--- src/rtl/alu_muldiv.sv ---
// Iterative RV32M multiply/divide unit: shift-add multiply and restoring divide,
// one bit per cycle, with valid/ready on both sides and a pipeline flush.
module alu_muldiv #(
    parameter int DATA_WIDTH = 32
) (
    input  logic                  clk,
    input  logic                  rst_n,
    input  logic                  flush,
    input  logic                  in_valid,
    output logic                  in_ready,
    input  logic [2:0]            op,
    input  logic [DATA_WIDTH-1:0] A,
    input  logic [DATA_WIDTH-1:0] B,
    output logic                  out_valid,
    input  logic                  out_ready,
    output logic [DATA_WIDTH-1:0] result,
    output logic                  busy
);
    localparam int W     = DATA_WIDTH;
    localparam int CNT_W = $clog2(DATA_WIDTH) + 1;

    typedef enum logic [1:0] {IDLE, BUSY, DONE} state_t;

    typedef struct packed {
        logic [2:0] op;
        logic       neg;
    } req_t;

    state_t             state, state_d;
    logic [CNT_W-1:0]   cnt;
    req_t               req_q;
    logic [W-1:0]       opb;
    logic [2*W-1:0]     acc;
    logic               accept, last;

    // Operand preparation on the request inputs
    logic         a_sgn, b_sgn, a_neg, b_neg, neg_in, div_zero, ovf;
    logic [W-1:0] a_mag, b_mag, fast_res;

    always_comb begin
        a_sgn    = (op == 3'b001) || (op == 3'b010) || (op == 3'b100) || (op == 3'b110);
        b_sgn    = (op == 3'b001) || (op == 3'b100) || (op == 3'b110);
        a_neg    = a_sgn && A[W-1];
        b_neg    = b_sgn && B[W-1];
        a_mag    = a_neg ? -A : A;
        b_mag    = b_neg ? -B : B;
        // Remainder follows the dividend; everything else is the sign product.
        neg_in   = (op[2] && op[1]) ? a_neg : (a_neg ^ b_neg);
        div_zero = op[2] && (B == '0);
        ovf      = op[2] && !op[0] && (A == {1'b1, {(W-1){1'b0}}}) && (B == '1);
        fast_res = div_zero ? (op[1] ? A : '1) : (op[1] ? '0 : A);
    end

    // One iteration step; acc is {hi, lo} for both engines.
    logic [W:0]     mul_sum, div_shift, div_diff;
    logic           div_ok;
    logic [2*W-1:0] mul_next, div_next, acc_next, prod;
    logic [W-1:0]   quo_s, rem_s, final_res;

    always_comb begin
        mul_sum   = {1'b0, acc[2*W-1:W]} + (acc[0] ? {1'b0, opb} : '0);
        mul_next  = {mul_sum, acc[W-1:1]};
        div_shift = acc[2*W-1:W-1];
        div_diff  = div_shift - {1'b0, opb};
        div_ok    = !div_diff[W];
        div_next  = {div_ok ? div_diff[W-1:0] : div_shift[W-1:0], acc[W-2:0], div_ok};
        acc_next  = req_q.op[2] ? div_next : mul_next;
        prod      = req_q.neg ? -acc_next : acc_next;
        quo_s     = req_q.neg ? -acc_next[W-1:0]   : acc_next[W-1:0];
        rem_s     = req_q.neg ? -acc_next[2*W-1:W] : acc_next[2*W-1:W];
        case (req_q.op)
            3'b000:                 final_res = prod[W-1:0];
            3'b001, 3'b010, 3'b011: final_res = prod[2*W-1:W];
            3'b100, 3'b101:         final_res = quo_s;
            default:                final_res = rem_s;
        endcase
    end

    always_ff @(posedge clk or negedge rst_n) begin
        if (!rst_n) state <= IDLE;
        else        state <= state_d;
    end

    always_comb begin
        state_d   = state;
        in_ready  = 1'b0;
        out_valid = 1'b0;
        busy      = 1'b0;
        accept    = 1'b0;
        last      = 1'b0;
        unique case (state)
            IDLE: begin
                in_ready = 1'b1;
                if (in_valid && !flush) begin
                    accept  = 1'b1;
                    state_d = (div_zero || ovf) ? DONE : BUSY;
                end
            end
            BUSY: begin
                busy = 1'b1;
                last = (cnt == CNT_W'(W-1));
                if (last) state_d = DONE;
            end
            DONE: begin
                busy      = 1'b1;
                out_valid = 1'b1;
                if (out_ready) state_d = IDLE;
            end
            default: state_d = IDLE;
        endcase
        if (flush) state_d = IDLE;
    end

    always_ff @(posedge clk or negedge rst_n) begin
        if (!rst_n) begin
            cnt    <= '0;
            req_q  <= '0;
            opb    <= '0;
            acc    <= '0;
            result <= '0;
        end else if (flush) begin
            cnt <= '0;
        end else if (accept) begin
            cnt   <= '0;
            req_q <= '{op: op, neg: neg_in};
            // Multiply: multiplicand in opb, multiplier in lo. Divide: divisor in opb, dividend in lo.
            opb   <= op[2] ? b_mag : a_mag;
            acc   <= {{W{1'b0}}, op[2] ? a_mag : b_mag};
            if (div_zero || ovf) result <= fast_res;
        end else if (state == BUSY) begin
            cnt <= cnt + CNT_W'(1);
            acc <= acc_next;
            if (last) result <= final_res;
        end
    end
endmodule

--- config.mk ---
export PLATFORM = asap7
export DESIGN_NAME = alu_muldiv
export DESIGN_NICKNAME = d
export VERILOG_FILES = /design/src/rtl/alu_muldiv.sv
export SDC_FILE = /design/constraint.sdc
export NUM_CORES = 1
export LEC_CHECK = 0
export ABC_AREA = 1
export BUFFER_PORTS_ARGS = -buffer_cell BUFx2_ASAP7_75t_R
export CAP_MARGIN = 20
export CORE_UTILIZATION = 58
export CORNER = TC
export DETAILED_ROUTE_END_ITERATION = 8
export GPL_TIMING_DRIVEN = 1
export PLACE_DENSITY_LB_ADDON = 0.12
export SLEW_MARGIN = 10
export SYNTH_ARGS = -nofsm -noshare
export SYNTH_HDL_FRONTEND = slang
export SYNTH_SLANG_ARGS = --single-unit
--- constraint.sdc ---
# times in ps, capacitances in fF
create_clock -name clk -period 550 [get_ports clk]
set_input_delay 55 -clock clk [delete_from_list [all_inputs] [get_ports clk]]
set_output_delay 55 -clock clk [all_outputs]
set_load 2 [all_outputs]
=== After elaboration in Yosys (flattened, before gate mapping) ===
Cells that the tools add are included.

* Output and inout bits: 35
* RAM bits: 0
* Bits in registers: 140
* Memories: 0
* Latch bits: 0
* Logic and storage cells: 101
* Bits in read-only memories: 0
* Bits of input ports: 72

* $mul: 0
* Reduce and logical (&&, ||, !) cells: 30
* Add/subtract/negate cells: 8
* Mux-type cells: 36
* Shift operators: 0
* Bitwise gates (word level): 2
* Divide/modulo/power cells: 0
* Eq/ne operators: 18
* $lt $le $gt $ge: 0

{| class="wikitable"
|+ Operators by type and width
! kind !! count
|-
| 32-bit 2-to-1 mux || 15
|-
| 64-bit 2-to-1 mux || 4
|-
| 32-bit negator || 4
|-
| 32-bit case mux with 3 select lines || 1
|-
| 32-bit == test, second input constant || 2
|-
| 64-bit negator || 1
|-
| 32-bit by 32-bit adder with 33-bit output || 1
|-
| 33-bit by 32-bit subtractor with 33-bit output || 1
|-
| 32-bit logical NOT || 1
|-
| 6-bit 2-to-1 mux || 3
|-
| 3-bit == test, second input constant || 4
|-
| 2-bit 2-to-1 mux || 5
|-
| 3-bit by 2-bit == test with 1-bit output, second input constant || 3
|-
| 3-bit != test, second input constant || 3
|-
| 1-bit logical AND || 8
|-
| 1-bit 2-to-1 mux || 7
|-
| 6-bit by 1-bit adder with 6-bit output, second input constant || 1
|-
| 3-bit by 1-bit == test with 1-bit output, second input constant || 2
|-
| 6-bit by 5-bit == test with 1-bit output, second input constant || 1
|-
| 1-bit logical OR || 6
|-
| 2-bit case mux with 3 select lines || 1
|-
| 2-bit AND reduction || 2
|-
| 4-bit AND reduction || 1
|-
| 2-bit nonzero test || 2
|-
| other kinds (12) || 15
|}

=== Longest topological paths before layout ===
Gate-level depths: netlist of run 1.

* Depth in word-level cells: 9
* Gate-level depth with buffers: 27
* Depth with buffers taken out: 25

=== Worst setup path after synthesis of run 1 ===
OpenSTA, ideal clock, no wires.

* Path kind: reg2reg
* Start: register acc[31]
* End: register result[12]
* Buffers on the path: 2
* Library setup time: 23.7 ps
* Cell stages (with the launch flop): 25
* Data required time: 526.3 ps
* Slack: -62.4 ps
* Period minus slack after synthesis: 612.4 ps
* Arrival: 588.8 ps
* Path through: DFFASRHQNx1 -> BUFx2 -> INVx1 -> NOR2x1 -> FAx1 -> INVx1 -> NOR2x1 -> OAI21x1 -> OAI21x1 -> NAND2x1 -> AOI21x1 -> OAI21x1 -> NAND2x2 -> BUFx12f -> NOR2x1 -> OAI21x1 -> NOR2x1 -> NAND2x1 -> NOR2x1 -> NAND2x1 -> NAND2x1 -> XOR2x2 -> OAI21x1 -> AO21x1 -> OAI21x1

* Cells in the longest elaborated chain, start to end: 9
* Elaborated cells on any way between the ends: 14
* Classes of those cells: add/sub (4); mux (9); reduce/logical (1)

{| class="wikitable"
|+ RTL lines
! item !! RTL line !! RTL
|-
| start: declaration || 33 || <nowiki>logic [2*W-1:0] acc;</nowiki>
|-
| start signal: assignment || 128 || <nowiki>acc <= {{W{1'b0}}, op[2] ? a_mag : b_mag};</nowiki>
|-
| start signal: assignment || 132 || <nowiki>acc <= acc_next;</nowiki>
|-
| 33-bit by 32-bit subtractor with 33-bit output || 64 || <nowiki>div_diff = div_shift - {1'b0, opb};</nowiki>
|-
| 32-bit 2-to-1 mux or 1-bit logical NOT (tied branches) || 66, 65 ||
|-
| 64-bit 2-to-1 mux * || 67 || <nowiki>acc_next = req_q.op[2] ? div_next : mul_next;</nowiki>
|-
| 64-bit negator, or another cell as far along || 68 || <nowiki>prod = req_q.neg ? -acc_next : acc_next;</nowiki>
|-
| 64-bit 2-to-1 mux, or another cell as far along || 68 ||
|-
| 32-bit case mux with 3 select lines * || 71 || <nowiki>case (req_q.op)</nowiki>
|-
| 32-bit 2-to-1 mux * || 133 || <nowiki>if (last) result <= final_res;</nowiki>
|-
| 32-bit 2-to-1 mux * || 130 || <nowiki>end else if (state == BUSY) begin</nowiki>
|-
| 32-bit 2-to-1 mux * || 123 || <nowiki>end else if (accept) begin</nowiki>
|-
| end signal: assignment || 129 || <nowiki>if (div_zero || ovf) result <= fast_res;</nowiki>
|-
| end signal: assignment || 133 ||
|-
| end: declaration || 16 || <nowiki>output logic [DATA_WIDTH-1:0] result,</nowiki>
|}

Mark *: on every way between the ends. The rest lies on a longest branch, timed or not. The select of a mux whose other input is x is not followed.
A chain may end at the register's enable or synchronous reset.

=== Worst setup path in the final report of run 1 ===
* Start: register opb[13]
* End: register result[10]

* Cells in the longest elaborated chain, start to end: 9
* Elaborated cells on any way between the ends: 14
* Classes of those cells: add/sub (4); mux (9); reduce/logical (1)

{| class="wikitable"
|+ RTL lines
! item !! RTL line !! RTL
|-
| start: declaration || 32 || <nowiki>logic [W-1:0] opb;</nowiki>
|-
| start signal: assignment || 127 || <nowiki>opb <= op[2] ? b_mag : a_mag;</nowiki>
|-
| 33-bit by 32-bit subtractor with 33-bit output * || 64 ||
|-
| 32-bit 2-to-1 mux or 1-bit logical NOT (tied branches) || 66, 65 ||
|-
| 64-bit 2-to-1 mux * || 67 ||
|-
| 64-bit negator, or another cell as far along || 68 ||
|-
| 64-bit 2-to-1 mux, or another cell as far along || 68 ||
|-
| 32-bit case mux with 3 select lines * || 71 ||
|-
| 32-bit 2-to-1 mux * || 133 ||
|-
| 32-bit 2-to-1 mux * || 130 ||
|-
| 32-bit 2-to-1 mux * || 123 ||
|}

Marked as above.

==> results of run 1 <==
## placed cells by master (no fill, tap or decap), types with 5 or more instances in the layout
| master | Yosys | layout |
|---|---|---|
| BUFx3 | 18 | 599 |
| INVx1 | 376 | 364 |
| NOR2x1 | 361 | 329 |
| NAND2x1 | 323 | 287 |
| OAI21x1 | 265 | 265 |
| AOI21x1 | 206 | 206 |
| AO21x1 | 157 | 154 |
| XOR2x2 | 149 | 149 |
| DFFASRHQNx1 | 140 | 140 |
| TIEHIx1 | 1 | 140 |
| AND2x2 | 115 | 113 |
| BUFx2 | 91 | 108 |
| OA21x2 | 78 | 78 |
| NAND2x2 | 24 | 60 |
| AND3x1 | 56 | 54 |
| NOR2x2 | 20 | 52 |
| BUFx6f | 13 | 45 |
| OR3x1 | 43 | 43 |
| XNOR2x2 | 40 | 40 |
| AO32x1 | 37 | 37 |
| AO221x1 | 37 | 37 |
| NAND3x1 | 39 | 36 |
| MAJx2 | 29 | 29 |
| INVx2 | 19 | 28 |
| AOI22x1 | 19 | 19 |
| AO22x1 | 18 | 18 |
| BUFx16f | 0 | 16 |
| AND4x1 | 15 | 14 |
| NOR3x1 | 12 | 11 |
| OA22x2 | 11 | 11 |
| OR2x2 | 10 | 10 |
| AND5x1 | 9 | 9 |
| OA211x2 | 9 | 9 |
| OAI22x1 | 8 | 8 |
| XNOR2x1 | 5 | 5 |
## final cells by class
class | count | area, um^2 | share of cell area
repair buffers | 756 | 67.8 | 0.173
well taps | 170 | 4.96 | 0.0127
clock buffers | 22 | 6.14 | 0.0157
flip-flops and latches | 140 | 53.1 | 0.136
tie cells | 140 | 6.12 | 0.0156
multi-input cells | 2111 | 234 | 0.599
clock inverters | 9 | 1.15 | 0.00294
inverters | 396 | 17.9 | 0.0457
## state kept, by name (all words and copies together), names as in the netlist
name	flops
opb	32
acc	64
result	32
cnt	6
state	2
req_q	4
## what timing repair did
item	CTS	global route
hold endpoints to repair	19	0
hold buffers	2	0
gates cloned	1	0
resized for setup	50	52
endpoints found under the setup margin	32	32
pin swaps	105	112
setup buffers	34	50
## per-stage QoR
stage	TNS (ps)	cells	setup slack, ps	hold slack (ps)
floorplan	-792	2916	-41.2	33.8
CTS	-1189	3697	-48.1	5.43
global route	-1906	3744	-72.3	2.64
global placement	-1123	3629	-49.8	56.2
finish	-1545	3744	-63.7	0.900
detailed placement	-1329	3629	-55.9	56.2
## layer usage
layer,vias to the layer above,routed length (um),share of wire,global-route usage
M1,10538,-,-,-
M2,15407,2910,0.29,0.379
M3,2347,5110,0.52,0.399
M4,221,1470,0.15,0.0613
M5,4,385,0.039,0.0492
M6,0,4,0.00041,0
M7,-,0,0,0
## worst reg2reg max path, stage by stage, from the launching register on
cell and delay, ps:
DFFASRHQNx1 76, BUFx3 40, NAND2x1 26, AOI21x1 20, AOI21x1 27, INVx1 18
AOI21x1 17, AOI21x1 18, OAI21x1 25, NAND2x2 25, BUFx3 26, BUFx6f 17
AOI21x1 13, AOI21x1 19, INVx2 20, NOR2x1 20, BUFx3 23, AOI21x1 19
AOI21x1 33, XOR2x2 46, AO21x1 26, NOR2x1 21, OAI22x1 17
## final timing paths
| kind | cells past startpoint | from | to |
|---|---|---|---|
| max | 22 | opb[13] | result[10] |
| min | 2 | rst_n | result[15] |
| max reg2reg | 22 | opb[13] | result[10] |
| min reg2reg | 1 | cnt[5] | cnt[5] |
| max in group asynchronous | 3 | rst_n | acc[25] |
| min in group clk | 3 | A[31] | opb[31] |
## logic make-up after synthesis
family | Yosys count
adder cells (fa/ha/maj) | 31
buffers and inverters | 525
other | 1
XOR/XNOR | 196
flip-flops | 140
AND/OR/NAND/NOR | 1034
AO/OA/AOI/OAI | 850
==> results.toml, run 1 <==
[setup_path]
critical_path_buf_inv_count = 6
rrSetupSlack_ps = -64
crit_path_frequent_cell = "AOI21x1"
required_ps = 608
critPathMaxFanout = 7
crit_path_end_kind = "flop"
critical_path.top_delay_family = "compound AO/OA/AOI/OAI gates"
critical_path_arrival_ps = 672
critical_path_class = "reg -> reg"
cell_chain_of_the_critical_path = "BUFx3 -> NAND2x1 -> AOI21x1 -> AOI21x1 -> INVx1 -> AOI21x1 -> AOI21x1 -> OAI21x1 -> NAND2x2 -> BUFx3 -> BUFx6f -> AOI21x1 -> AOI21x1 -> INVx2 -> NOR2x1 -> BUFx3 -> AOI21x1 -> AOI21x1 -> XOR2x2 -> AO21x1 -> NOR2x1 -> OAI22x1"
critical_path.startpoint_type = "flop"
timing.critical_path.slowest_stage_cell = "DFFASRHQNx1"
max_stage_delay_on_crit_path_ps = 76

[synthesis]
syn-instance-count = 2777
yosysSeqAreaShare = 0.170
synth.cell_area_um2 = 311
synth.cells.most_frequent = "INVx1, NOR2x1, NAND2x1"
count_leader_synth = "INVx1"
synth-warning-count = 1
synth.largest_area_cell = "DFFASRHQNx1"
synth_area_leaders = "DFFASRHQNx1, NOR2x1, OAI21x1"
main_combinational_cell_family_by_area_after_synthesis = "simple AND/OR/NAND/NOR gates"
async_flop_share = 1.00
count_of_unique_library_cells_instantiated_by_yosys = 48
synth_fa_ha_area_frac = 0.0135
synth_top_area_share = 0.170
xor_xnor_fraction_of_synth_area = 0.101
synth.avg_cell_area_um2 = 0.112
synth_compound_area_frac = 0.309
simple_logic_cell_fraction_of_the_synthesized_area = 0.313
dominantRegCellSynth = "DFFASRHQNx1"
ys_ff_latch = 140

[final_layout]
area_delta_synth_final_pct = 25.6
antenna_cells_inserted = 0
utilization = 0.738
final_nets = 3636
num-fill-cells = 2810
drive_above_1_share = 0.388
finalInstanceArea_um2 = 391

[timing]
finalHoldViolations = 0
setup_slack_ps = -63.7
setup-violations-final = 32
slew_viol_final = 0
unrepaired_setup_endpoints_after_global_routing = "true"
fmaxAchievable_ghz = 1.63
worst_pin_slew_ps = 206
portion_of_the_clock_cycle_consumed_by_the_worst_path_in_the_final_layout = 1.12
final.setup_skew_ps = 7.50
max_slew_margin = 0.356
final_period_minus_worst_setup_slack_ps = 614

[global_routing]
grtUsageTotal = 0.183
global_route_wire_length_before_repair_mm = 14.4
grt_max_degree = 60
first_global_vias = 25401
grt.overflow.total = 0

[placed_design]
place.port_buffers = 106
dpl_cell_area_um2 = 371
hpwl_mm = 8.26
global_placer_s_final_weighted_congestion = 0.674

[detailed_routing]
drtPass1Iterations = 6
first_iter_violations = 548
post_drt_via_cell_ratio = 7.62
vias = 28517
drcViolationCount = 0
drtAntennaViolNets = 0
drt_wl_total_mm = 9.87
wl_per_cell_um = 2.64

[floorplanning]
die_area_um2 = 634
chipWidth_um = 25.2
std_cell_rows = 85
top_level_ports = 107
die_height_um = 25.2
placeable_core_region_um2 = 530
start_util = 0.587

[run_status]
failed_checks = "negative setup slack"
outcome = "complete, but fails checks"

[cts]
cts_tree = "done"
cts_made_buffers = 17
cell_chosen_for_the_clock_root = "BUFx8"
ctsLongestPathBuffers = 2
htree_levels = 4
cts.sinks = 140
clk_pin_slew_ps = 15
clk-insertion-delay-late_ps = 83

[run]
maxCapViolations = 0

[hold_path]
worst_hold_path_type = "in -> async"
Power of run 1 is not shown: default switching activity piles up to over one toggle a cycle in this logic, so the estimate is an artifact.
==> inputs of run 2 (changes only) <==
clock period = 540 ps   (was 550 ps; I/O delays follow)
==> run 2 against run 1 <==
The run still ends with negative setup slack unresolved; final cell count is 0.69% lower; flip-flop and latch count stayed put; worst setup slack better by 5.2 ps; critical path type unchanged; critical endpoint is now result[17]; highest routed layer unchanged.
==> results.toml, run 2 (same netlist as run 1, synthesis figures left out) <==
[run_status]
outcome = "complete, but fails checks"
failed_checks = "negative setup slack"

[placed_design]
place_ws_ps = -61.4
place.port_buffers = 106
dpl.cell_count = 3644
global_placer_s_final_weighted_congestion = 0.667
dpl_cell_area_um2 = 373
hpwl_mm = 8.33

[setup_path]
rrSetupSlack_ps = -59
crit_path_end_kind = "flop"
critical_path_buf_inv_count = 4
required_ps = 600
critPathMaxFanout = 8
crit_path_frequent_cell = "OAI21x1"
critical_path.startpoint_type = "flop"
critical_path_class = "reg -> reg"
max_stage_delay_on_crit_path_ps = 74
critical_path.top_delay_family = "compound AO/OA/AOI/OAI gates"
critical_path_arrival_ps = 659
timing.critical_path.slowest_stage_cell = "DFFASRHQNx1"
cell_chain_of_the_critical_path = "INVx5 -> NOR2x2 -> FAx1 -> INVx1 -> NOR2x1 -> OAI21x1 -> OAI21x1 -> NAND2x1 -> AOI21x1 -> OAI21x1 -> NAND2x2 -> BUFx6f -> NOR2x2 -> OAI21x1 -> INVx2 -> NAND2x2 -> NOR2x2 -> NAND2x2 -> OAI21x1 -> OAI21x1 -> XOR2x2 -> OAI21x1 -> NOR2x1 -> OAI21x1"

[pwr]
max-vdd-ir-drop_v = 0.00733
areal_power_density_over_the_cells_nw_per_um2 = 18500
post-layout-total-power_mw = 7.15
leakage_nw = 354

[timing]
final_period_minus_worst_setup_slack_ps = 599
setup-violations-final = 32
unrepaired_setup_endpoints_after_global_routing = "true"
fmaxAchievable_ghz = 1.67
worst_pin_slew_ps = 235
max_slew_margin = 0.265
final.setup_skew_ps = 7.49
tns_ps = -1537
finalHoldViolations = 0
worst_hold_margin_ps = 7.55
portion_of_the_clock_cycle_consumed_by_the_worst_path_in_the_final_layout = 1.11
slew_viol_final = 0
setup_slack_ps = -58.5

[floorplanning]
placeable_core_region_um2 = 530
std_cell_rows = 85
chipWidth_um = 25.2
top_level_ports = 107
die_height_um = 25.2
start_util = 0.587
die_area_um2 = 634

[final_layout]
finalInstanceArea_um2 = 387
area_delta_synth_final_pct = 24.4
num-fill-cells = 2930
drive_above_1_share = 0.373
top_register = "acc"
utilization = 0.730
layout.cells.most_common = "BUFx3"
final_nets = 3609
antenna_cells_inserted = 0
largest_register_ffs = 64
final_cell_mix = "BUFx3, INVx1, NOR2x1"
instances_no_fill = 3718
biggestRegsByFlops = "acc (64), opb (32), result (32)"

[cts]
clk-insertion-delay-late_ps = 84
cts_tree = "done"
cell_chosen_for_the_clock_root = "BUFx8"
clk_pin_slew_ps = 14
ctsLongestPathBuffers = 2
htree_levels = 4
cts_made_buffers = 17
cts.sinks = 140

[detailed_routing]
drtAntennaViolNets = 0
detail_route.wirelength.m2_mm = 2.94
drcViolationCount = 0
route.m4.wl_mm = 1.52
vias = 28389
detailroute.wirelength.m3_mm = 5.06
drtPass1Iterations = 6
wl_per_cell_um = 2.65
first_iter_violations = 624
post_drt_via_cell_ratio = 7.64
drt_wl_total_mm = 9.84

[global_routing]
first_global_vias = 25355
grt.overflow.total = 0
global_route_wire_length_before_repair_mm = 14.4
grt_max_degree = 75
grtUsageTotal = 0.184

[run]
maxCapViolations = 0

[hold_path]
worst_hold_path_type = "in -> reg"
==> run 2: changes by cell type in the layout (fill, tap and decap cells not counted), moves of 3 or more <==
cell and delta:
BUFx3 -25, INVx2 -3, NOR2x2 -16, NAND2x1 +12
NAND2x2 -12, NOR2x1 +16, INVx1 +3
==> run 2: what timing repair did <==
item                       in CTS  in global routing
setup endpoints to repair      32                 32
setup buffers                  29                 10
pin swaps                      84                 41
resized for setup              28                 12
hold endpoints to repair        9                  1
hold buffers                    2                  1
gates cloned                    0                  0
==> run 2: path summary, 6_finish.rpt <==
check,start,to,cells after the start
worst max-delay path,acc[31],result[17],24
worst min-delay path,A[31],opb[31],3
worst max register to register,acc[31],result[17],24
worst min register to register,cnt[5],cnt[5],1
max in group asynchronous,rst_n,acc[42],4
min in group asynchronous,rst_n,result[8],3
==> run 2: metal layers <==
metal,share of wire,GRT usage,vias to the layer above
M6,0.0013,0,0
M7,0,0,-
M2,0.30,0.391,15315
M5,0.031,0.0413,12
M1,-,-,10488
M3,0.51,0.398,2359
M4,0.15,0.0609,215
==> run 2: worst register-to-register path, stage by stage (launching register included) <==
cell         delay [ps]
DFFASRHQNx1          74
INVx5                15
NOR2x2               12
FAx1                 32
INVx1                23
NOR2x1               16
OAI21x1              15
OAI21x1              20
NAND2x1              15
AOI21x1              19
OAI21x1              21
NAND2x2              28
BUFx6f               30
NOR2x2               15
OAI21x1              29
INVx2                25
NAND2x2              20
NOR2x2               20
NAND2x2              16
OAI21x1              25
OAI21x1              19
XOR2x2               32
OAI21x1              13
NOR2x1               23
OAI21x1              18
==> run 2: area by class of cell <==
cell class                 instances  area, um^2  area share
multi-input combinational       2111         232       0.600
timing repair buffer             729        65.0       0.168
sequential                       140        53.1       0.137
inverter                         396        17.8      0.0460
tie                              140        6.12      0.0158
clock buffer                      19        5.72      0.0148
tap                              170        4.96      0.0128
clock inverter                    13        2.33     0.00602
==> run 2: power by group <==
group	internal (mW)	leakage, nW	switching (mW)
clock network	0.242	11.0	0.174
logic	2.77	321	3.44
registers	0.413	22.5	0.117
total	3.42	354	3.73
Note: power is estimated with default switching activity, not from simulation.
